### config.mk
export PLATFORM = ihp-sg13g2
export DESIGN_NAME = serial_ripple_subtractor
export DESIGN_NICKNAME = d
export VERILOG_FILES = /design/src/rtl/serial_ripple_subtractor.sv
export SDC_FILE = /design/constraint.sdc
export NUM_CORES = 1
export LEC_CHECK = 0
export BUFFER_PORTS_ARGS = -buffer_cell sg13g2_buf_2
export CAP_MARGIN = 0
export CORE_MARGIN = 20
export CORE_UTILIZATION = 50
export DETAILED_ROUTE_END_ITERATION = 6
export GPL_ROUTABILITY_DRIVEN = 0
export HOLD_SLACK_MARGIN = 0.03
export PLACE_DENSITY = 0.73
export SLEW_MARGIN = 15
export SYNTH_ARGS = -nofsm -noshare
export SYNTH_HDL_FRONTEND = slang
export SYNTH_SLANG_ARGS = --single-unit
### constraint.sdc
create_clock -name clk -period 2.8 [get_ports clk]
set_input_delay 0.28 -clock clk [delete_from_list [all_inputs] [get_ports clk]]
set_output_delay 0.28 -clock clk [all_outputs]
set_load 0.01 [all_outputs]
### src/rtl/serial_ripple_subtractor.sv
// Bit-serial ripple-borrow subtractor: diff = a - b - borrow_in, one bit per clock, LSB first,
// through a single full-subtractor cell with a registered borrow and a start/busy/done handshake.
module serial_ripple_subtractor #(
    parameter int WIDTH = 4
) (
    input  logic             clk,
    input  logic             rst_n,
    input  logic             start,
    input  logic [WIDTH-1:0] a,
    input  logic [WIDTH-1:0] b,
    input  logic             borrow_in,
    output logic             busy,
    output logic             done,
    output logic [WIDTH-1:0] diff,
    output logic             borrow_out,
    output logic             overflow
);

    localparam int CNT_W = $clog2(WIDTH);
    localparam logic [CNT_W-1:0] LAST_IDX = CNT_W'(WIDTH - 1);

    typedef enum logic [1:0] {
        IDLE    = 2'd0,
        SHIFT   = 2'd1,
        DONE_ST = 2'd2
    } state_t;

    state_t           state_r;
    logic [WIDTH-1:0] a_r;
    logic [WIDTH-1:0] b_r;
    logic [WIDTH-2:0] res_r;
    logic             bw_r;
    logic [CNT_W-1:0] cnt_r;

    logic             a_bit_s;
    logic             b_bit_s;
    logic             d_bit_s;
    logic             bw_next_s;
    logic [WIDTH-1:0] res_s;

    function automatic logic fs_diff(input logic x, input logic y, input logic bw);
        return x ^ y ^ bw;
    endfunction

    function automatic logic fs_borrow(input logic x, input logic y, input logic bw);
        return (~x & y) | (~(x ^ y) & bw);
    endfunction

    // Full-subtractor cell on the currently selected operand bit pair.
    always_comb begin
        a_bit_s   = a_r[cnt_r];
        b_bit_s   = b_r[cnt_r];
        d_bit_s   = fs_diff(a_bit_s, b_bit_s, bw_r);
        bw_next_s = fs_borrow(a_bit_s, b_bit_s, bw_r);
        // New bit enters at the top; after the MSB step the whole result is aligned.
        res_s     = {d_bit_s, res_r};
    end

    // Handshake FSM, operand/borrow latches, result shifter and registered outputs.
    always_ff @(posedge clk) begin
        if (!rst_n) begin
            state_r    <= IDLE;
            a_r        <= '0;
            b_r        <= '0;
            res_r      <= '0;
            bw_r       <= 1'b0;
            cnt_r      <= '0;
            busy       <= 1'b0;
            done       <= 1'b0;
            diff       <= '0;
            borrow_out <= 1'b0;
            overflow   <= 1'b0;
        end else begin
            case (state_r)
                IDLE: begin
                    done <= 1'b0;
                    if (start) begin
                        a_r     <= a;
                        b_r     <= b;
                        bw_r    <= borrow_in;
                        res_r   <= '0;
                        cnt_r   <= '0;
                        busy    <= 1'b1;
                        state_r <= SHIFT;
                    end else begin
                        busy    <= 1'b0;
                    end
                end
                SHIFT: begin
                    res_r <= res_s[WIDTH-1:1];
                    bw_r  <= bw_next_s;
                    if (cnt_r == LAST_IDX) begin
                        cnt_r      <= '0;
                        diff       <= res_s;
                        borrow_out <= bw_next_s;
                        // Signed overflow only when operand signs differ and the sign flips.
                        overflow   <= (a_r[WIDTH-1] ^ b_r[WIDTH-1]) & (d_bit_s ^ a_r[WIDTH-1]);
                        busy       <= 1'b0;
                        done       <= 1'b1;
                        state_r    <= DONE_ST;
                    end else begin
                        cnt_r      <= cnt_r + CNT_W'(1);
                    end
                end
                DONE_ST: begin
                    done    <= 1'b0;
                    state_r <= IDLE;
                end
                default: begin
                    busy    <= 1'b0;
                    done    <= 1'b0;
                    cnt_r   <= '0;
                    state_r <= IDLE;
                end
            endcase
        end
    end

endmodule

==> flow_summary.toml, run 1 <==
[clocking]
post_cts.repair.setup_buffers = 0
cts_made_buffers = 5
cts_root_buf = "buf_2"
ctsResizeCount = 0
cts_tree = "built"
clkSinkCount = 24
clock_path_buffers = 2
htreeDepth = 2
clkTransAtPathRegs_ns = 0.07
cts_hold_buf = 0
clk_latency_ns = 0.20

[worst_hold_path]
whs_endpoint = "borrow_out"
hold_class = "input port to flop"
hp-start = "rst_n"
worstHoldPathCells = 2

[critical_path]
r2r_end = "overflow"
crit_path_start_kind = "flop"
crit_path_max_fanout = 6
cp-end-kind = "flop"
cp.required_ns = 2.88
reg2reg_depth = 5
critPathArrivalTime_ns = 1.32
path_class = "flop to flop"
r2r_start = "cnt_r[0]"
rrSetupSlack_ns = 1.56

[placed_design]
io_buffers = 19
dp_cells = 148
dpl.hpwl_um = 2560
placed_cell_area_mm2 = 0.00245

[route]
drt_iter0_markers = 25
vias = 800
final_antenna_net_count = 0
drc = 0
routed_wl_um = 3250
post_drt_wl_per_cell_um = 21.2
drt_pass1_iterations = 4
vias_per_cell = 5.23

[die]
die_h_um = 105
io_pins = 20
die_w_um = 105
core.rowCount = 16
dieArea_mm2 = 0.0111
fp.coreArea_mm2 = 0.00392
initial_core_util_pct = 54.2
taps = 0

[synthesis]
synth_comb_area_leader = "simple AND/OR/NAND/NOR gates"
synth_xor_area_share_pct = 2.05
syn_inst = 106
synth-compound-area-share_pct = 7.00
avgSynthCellArea_um2 = 20.0
synthDistinctLibCells = 25
synthMuxAreaShare_pct = 15.6
syn_area_mm2 = 0.00212
yosys.area_share.simple_pct = 16.4
ys_seq_area_share_pct = 55.3
synth_warnings = 1
synth_seq_cells = 24

[final_layout]
postLayoutCoreUtil_pct = 63.6
drive_above_1_share_pct = 18.3
stdcell_count = 153
final_area_mm2 = 0.00249
nets = 167
final_cell_mix = "dfrbpq_1 (24), tiehi (24), buf_2 (24)"
insertedDiodeCount = 0
area_growth_pct = 17.3

[power_and_ir_drop]
pwr-share-comb_pct = 8.7
p_int_uw = 541
cellLeakagePower_uw = 0.102
total_power_uw = 641
netSwitchingPower_uw = 99.9
p_seq_share_pct = 75.2
p_clk_share_pct = 16.1
p_sw_share_pct = 15.6
cellPowerDensity_mw_per_mm2 = 257
ir_drop_uv = 1710

[sta]
slew_headroom_pct = 89.5
finalSetupViolCount = 0
drv_fanout = 0
fin_skew_ns = 0.00744
rsz0062_at_grt = "no"
slew_viol_final = 0
tns_ns = 0
hold_viol = 0
fin_crit_sh_pct = 44.3
final.min_clock_period_ns = 1.24
fmax_mhz = 807
max_slew.worst_pin.slew_ns = 0.263

[global_route]
grt_max_degree = 9
first_global_vias = 823
overflow = 0
grt_pass1_wl_um = 5190
antenna_found_initial = 0
grt_usage_pct = 4.55

[job]
drv_cap = 0

[status]
status = "complete, no violations"
logic make-up (layout without fill, tap and decap cells):
family / Yosys count / count (layout)
AO/OA/AOI/OAI: 15 / 15
XOR/XNOR: 3 / 3
buffers and inverters: 8 / 32
flip-flops: 24 / 24
multiplexers: 16 / 16
other: 1 / 24
AND/OR/NAND/NOR: 39 / 39
cells in the mapped netlist:
library cell	n	area share [%]
o21ai_1	6	2.6
buf_1	2	0.68
mux4_1	2	3.6
xnor2_1	2	1.4
tiehi	1	0.34
a21oi_2	1	0.68
a21oi_1	4	1.7
nor3_1	1	0.43
or2_1	1	0.43
mux2_1	13	11
nor2_1	3	1.0
and2_1	16	6.8
nand3b_1	1	0.60
inv_1	4	1.0
buf_2	1	0.43
nand3_1	1	0.43
xor2_1	1	0.68
nand2b_1	3	1.3
nor2b_1	7	3.0
mux2_2	1	0.94
nand2_1	4	1.4
nor2_2	2	1.0
buf_8	1	1.1
a22oi_1	4	2.0
dfrbpq_1	24	55
critical path, stage by stage (launching register included):
cell and delay [ns]:
dfrbpq_1 0.29, mux4_1 0.29, xnor2_1 0.11, xnor2_1 0.15, mux2_1 0.21, a21oi_2 0.07
state kept, by name (all words and copies together) (netlist names):
register    flops
a_r             4
b_r             4
diff            4
res_r           3
cnt_r           2
state_r         2
borrow_out      1
busy            1
bw_r            1
done            1
overflow        1
per-stage QoR:
| stage | worst slack, ns | hold slack, ns |
|---|---|---|
| final | 1.56 | 0.250 |
| after global routing | 1.48 | 0.239 |
| after floorplan | 1.72 | 0.282 |
| after detailed placement | 1.59 | 0.280 |
| after CTS | 1.56 | 0.248 |
| after global placement | 1.65 | 0.278 |
power groups by stage:
stage	Combinational, uW	Clock, uW	Sequential, uW
after global routing	61.7	117	482
final	56.0	103	482
after detailed placement	55.2	0	491
after global placement	53.3	0	491
after CTS	55.6	107	482
after floorplan	45.2	0	488
metal layers:
metal   wire length, um  track usage (%)  vias up  part of all wire [%]
Metal5                0                0        -                     0
Metal4               53                0        0                   1.6
Metal3             1390             6.71       12                    43
Metal2             1810             12.2      339                    56
Metal1                -                -      449                     -
final cells by class:
class / count / area [um^2]
Fill cell: 192 / 1430
Sequential cell: 24 / 1180
Multi-Input combinational cell: 73 / 873
Timing Repair Buffer: 23 / 201
Tie cell: 24 / 174
Clock buffer: 5 / 45.4
Inverter: 4 / 21.8
how the worst max path moves through the flow:
stage	to	from	cells after the start	slack, ns
floorplan	overflow	cnt_r[0]	6	1.72
global placement	overflow	cnt_r[0]	5	1.65
detailed placement	overflow	cnt_r[0]	5	1.59
CTS	overflow	cnt_r[0]	5	1.56
global route	overflow	cnt_r[0]	5	1.48
finish	overflow	cnt_r[0]	5	1.56
Note: power is estimated with default switching activity, not from simulation.
==> inputs of run 2 (changes only) <==
Clock period 2.8 ns to 1.2 ns, I/O delays scaled along.
==> run 2 against run 1 <==
  * Sequential cell count did not move
  * Non-clock buffer count is 3 higher
  * Register-to-register slack worse by 1.5 ns
  * Worst hold slack worse by 0.15 ns
  * Via count is 1.3% higher
  * Combinational power grew 140%
  * Critical path type unchanged
  * Utilization is 0.60 points higher
  * Setup slack worse by 1.5 ns
  * Die area did not move
  * First-iteration DRC count up 28%
  * Clock skew down 0.0048 ns
  * Critical path depth unchanged
==> flow_summary.toml, run 2 (synthesized netlist as in run 1, its figures left out) <==
[status]
status = "complete, no violations"

[die]
die_w_um = 105
die_h_um = 105
fp.coreArea_mm2 = 0.00392
io_pins = 20
initial_core_util_pct = 54.2
dieArea_mm2 = 0.0111
taps = 0
core.rowCount = 16

[final_layout]
nets = 170
final_area_mm2 = 0.00251
area_growth_pct = 18.4
reg_top3 = "a_r x4, b_r x4, diff x4"
final_cell_mix = "tiehi (24), buf_2 (24), dfrbpq_1 (23)"
fillers = 197
insertedDiodeCount = 0
drive_above_1_share_pct = 18.6
postLayoutCoreUtil_pct = 64.2

[power_and_ir_drop]
cellPowerDensity_mw_per_mm2 = 593
netSwitchingPower_uw = 225
pwr-share-comb_pct = 8.8
p_sw_share_pct = 15.1
cellLeakagePower_uw = 0.0998
p_int_uw = 1270
ir_drop_uv = 2340
p_seq_share_pct = 75.5
p_clk_share_pct = 15.6

[sta]
tns_ns = 0
fin_crit_sh_pct = 93.7
final.setup.worst_slack_ns = 0.0752
holdWs_ns = 0.102
hold_viol = 0
fin_skew_ns = 0.00269
slew_viol_final = 0
final.min_clock_period_ns = 1.12
finalSetupViolCount = 0
max_slew.worst_pin.slew_ns = 0.282
drv_fanout = 0
rsz0062_at_grt = "no"
fmax_mhz = 889
slew_headroom_pct = 88.8

[critical_path]
cp_cell_sequence = "mux4_1 -> xnor2_1 -> xnor2_1 -> mux2_1 -> a21oi_2"
cp-end-kind = "flop"
cp.required_ns = 1.28
critPathArrivalTime_ns = 1.21
critPathMaxStageDelay_ns = 0.25
slowest_stage = "mux4_1"
crit_path_start_kind = "flop"
rrSetupSlack_ns = 0.08
crit_path_max_fanout = 3
cpMostUsedCell = "xnor2_1"
path_delay_family = "multiplexers"
crit_buf_inv = 0
path_class = "flop to flop"

[clocking]
htreeDepth = 2
cts_hold_buf = 0
cts_tree = "built"
clkTransAtPathRegs_ns = 0.06
ctsResizeCount = 0
clkSinkCount = 24
cts_root_buf = "buf_2"
post_cts.repair.setup_buffers = 0
clock_path_buffers = 2
clk_latency_ns = 0.20
cts_made_buffers = 5

[route]
drc = 0
drt_iter0_markers = 32
metal2_length_um = 1780
final_antenna_net_count = 0
drt_pass1_iterations = 4
routed_wl_um = 3180
route.metal3.wl_um = 1360
vias = 810
vias_per_cell = 5.19
wl_metal4_um = 47
post_drt_wl_per_cell_um = 20.4

[placed_design]
place_worst_setup_slack_ns = 0.0695
io_buffers = 19
dpl.hpwl_um = 2600
placed_cell_area_mm2 = 0.00247

[global_route]
overflow = 0
grt_pass1_wl_um = 5260
grt_max_degree = 9
grt_usage_pct = 4.51
antenna_found_initial = 0
first_global_vias = 879

[job]
drv_cap = 0

[worst_hold_path]
hold_class = "input port to flop"
==> run 2: routing by layer <==
| metal | up-vias | track usage [%] | share of wire, % |
|---|---|---|---|
| Metal5 | - | 0 | 0 |
| Metal2 | 343 | 11.7 | 56 |
| Metal4 | 0 | 0 | 1.5 |
| Metal3 | 12 | 6.97 | 43 |
| Metal1 | 455 | - | - |
==> run 2: final timing paths <==
path / cells after the start / to / start
worst min register to register: 2 / done / done
worst max register to register: 5 / overflow / cnt_r[0]
worst min-delay path: 2 / borrow_out / rst_n
worst max-delay path: 5 / overflow / cnt_r[0]
==> run 2: stage by stage <==
step | power [uW] | instances
after detailed placement | 1280 | 151
after global placement | 1270 | 151
after global routing | 1540 | 156
after floorplan | 1240 | 129
final | 1490 | 156
after CTS | 1500 | 156
==> run 2: layout make-up <==
cell class                      instances  area [um^2]  area share (%)
Sequential cell                        24         1180            46.8
Clock buffer                            5         45.4            1.80
Multi-Input combinational cell         73          873            34.7
Inverter                                4         21.8           0.866
Timing Repair Buffer                   26          223            8.87
Tie cell                               24          174            6.93
==> run 2: power groups by stage <==
stage               sequential [uW]  combinational [uW]  clock [uW]
floorplan                      1140                 106           0
global placement               1140                 126           0
detailed placement             1150                 130           0
CTS                            1120                 131         242
global route                   1130                 146         273
finish                         1130                 132         233
==> inputs of run 3 (changes only) <==
Clock period 1.2 ns to 1.4 ns, I/O delays scaled along.
==> run 3 against run 2 <==
  * Fmax fell by 7.0%
  * Sequential power is 15% lower
  * Combinational power decreased by 17%
  * Clock-buffer cell count stayed put
  * Largest power group unchanged
  * Sequential share of layout area increased by 0.37 points
  * Worst hold slack gained 0.0020 ns
  * Global-route usage about the same
  * Clock power fell by 13%
  * Clock skew rose by 0.0011 ns
  * Cell count is 1.9% lower
==> flow_summary.toml, run 3 (synthesized netlist as in run 1, its figures left out) <==
[status]
status = "complete, no violations"

[placed_design]
place_worst_setup_slack_ns = 0.232
dp_cells = 148
io_buffers = 19
dpl.hpwl_um = 2500

[sta]
max_slew.worst_pin.slew_ns = 0.271
fin_skew_ns = 0.00381
final.setup.worst_slack_ns = 0.190
final.min_clock_period_ns = 1.21
finalSetupViolCount = 0
slew_viol_final = 0
tns_ns = 0
drv_fanout = 0
fin_crit_sh_pct = 86.4
slew_headroom_pct = 89.2
hold_viol = 0
rsz0062_at_grt = "no"
fmax_mhz = 826

[route]
drt_iter0_markers = 26
drt_pass1_iterations = 4
vias_per_cell = 5.22
routed_wl_um = 3140
drc = 0
final_antenna_net_count = 0
vias = 799
post_drt_wl_per_cell_um = 20.5

[clocking]
cts_tree = "built"
clkSinkCount = 24
post_cts.repair.setup_buffers = 0
htreeDepth = 2
cts_made_buffers = 5
cts_hold_buf = 0
clk_latency_ns = 0.20
clock_path_buffers = 2
cts_root_buf = "buf_2"
clkTransAtPathRegs_ns = 0.06
ctsResizeCount = 0

[critical_path]
reg2reg_depth = 5
path_delay_family = "multiplexers"
r2r_start = "cnt_r[0]"
crit_path_max_fanout = 6
path_class = "flop to flop"
critPathCapture = "overflow"
cpMostUsedCell = "xnor2_1"
cp.required_ns = 1.48
cp-end-kind = "flop"
rrSetupSlack_ns = 0.19
r2r_end = "overflow"
critPathMaxStageDelay_ns = 0.29
critPathLaunch = "cnt_r[0]"
cp_cell_sequence = "mux4_1 -> xnor2_1 -> xnor2_1 -> mux2_1 -> a21oi_2"
crit_cells = 5
crit_path_start_kind = "flop"
critPathArrivalTime_ns = 1.29
slowest_stage = "dfrbpq_1"
crit_buf_inv = 0

[final_layout]
nets = 167
fillers = 199
stdcell_count = 153
insertedDiodeCount = 0
final_cell_mix = "dfrbpq_1 (24), tiehi (24), buf_2 (24)"
area_growth_pct = 17.3
postLayoutCoreUtil_pct = 63.6
reg_top3 = "a_r x4, b_r x4, diff x4"
drive_above_1_share_pct = 18.3

[power_and_ir_drop]
ir_drop_uv = 2520
p_clk_share_pct = 15.9
p_seq_share_pct = 75.5
total_power_uw = 1280
netSwitchingPower_uw = 196
p_int_uw = 1080
cellPowerDensity_mw_per_mm2 = 513
pwr-share-comb_pct = 8.6
cellLeakagePower_uw = 0.101
p_sw_share_pct = 15.3

[die]
taps = 0
die_w_um = 105
initial_core_util_pct = 54.2
die_h_um = 105
core.rowCount = 16
fp.coreArea_mm2 = 0.00392
dieArea_mm2 = 0.0111
io_pins = 20

[global_route]
antenna_found_initial = 0
grt_usage_pct = 4.49
grt_max_degree = 9
overflow = 0
grt_pass1_wl_um = 5250
first_global_vias = 864

[job]
drv_cap = 0

[worst_hold_path]
hold_class = "input port to flop"
run 3: cell count changes in the layout (fill, tap and decap cells not counted):
cell,previous run,this run
buf_1,7,4
dfrbpq_1,23,24
dfrbpq_2,1,0
run 3: metal layers:
metal   up-vias  GRT usage (%)  routed length, um  share of wire, %
Metal4        0              0                 74               2.4
Metal1      451              -                  -                 -
Metal3       12           7.27               1410                45
Metal2      336           11.2               1650                53
Metal5        -              0                  0                 0
run 3: worst min path at each step:
stage	start	end	slack (ns)	cells after the start
global placement	done	done	0.28	2
detailed placement	done	done	0.28	2
CTS	rst_n	borrow_out	0.09	2
floorplan	rst_n	bw_r	0.23	2
finish	rst_n	borrow_out	0.10	2
global route	rst_n	borrow_out	0.09	2
run 3: power groups by stage:
stage | Combinational (uW) | Clock, uW | Sequential, uW
after CTS | 110 | 214 | 965
after global routing | 122 | 235 | 965
after global placement | 106 | 0 | 982
after floorplan | 90.5 | 0 | 975
final | 110 | 203 | 965
after detailed placement | 109 | 0 | 983
run 3: cell type report:
class | count | area (um^2) | share of cell area [%]
clock buffers | 5 | 45.4 | 1.82
inverters | 4 | 21.8 | 0.874
multi-input cells | 73 | 873 | 35.0
flip-flops and latches | 24 | 1180 | 47.2
tie cells | 24 | 174 | 6.99
repair buffers | 23 | 201 | 8.08
run 3: metrics by stage:
stage	cell area (um^2)	hold slack, ns
floorplan	2290	0.230
global placement	2450	0.280
detailed placement	2450	0.280
CTS	2490	0.0921
global route	2490	0.0871
finish	2490	0.104
run 3: worst reg2reg max path: cells and delay by family (launching register included):
| kind | cells | stage delay [ns] |
|---|---|---|
| AO/OA/AOI/OAI | 1 | 0.06 |
| flip-flops | 1 | 0.29 |
| multiplexers | 2 | 0.49 |
| XOR/XNOR | 2 | 0.25 |
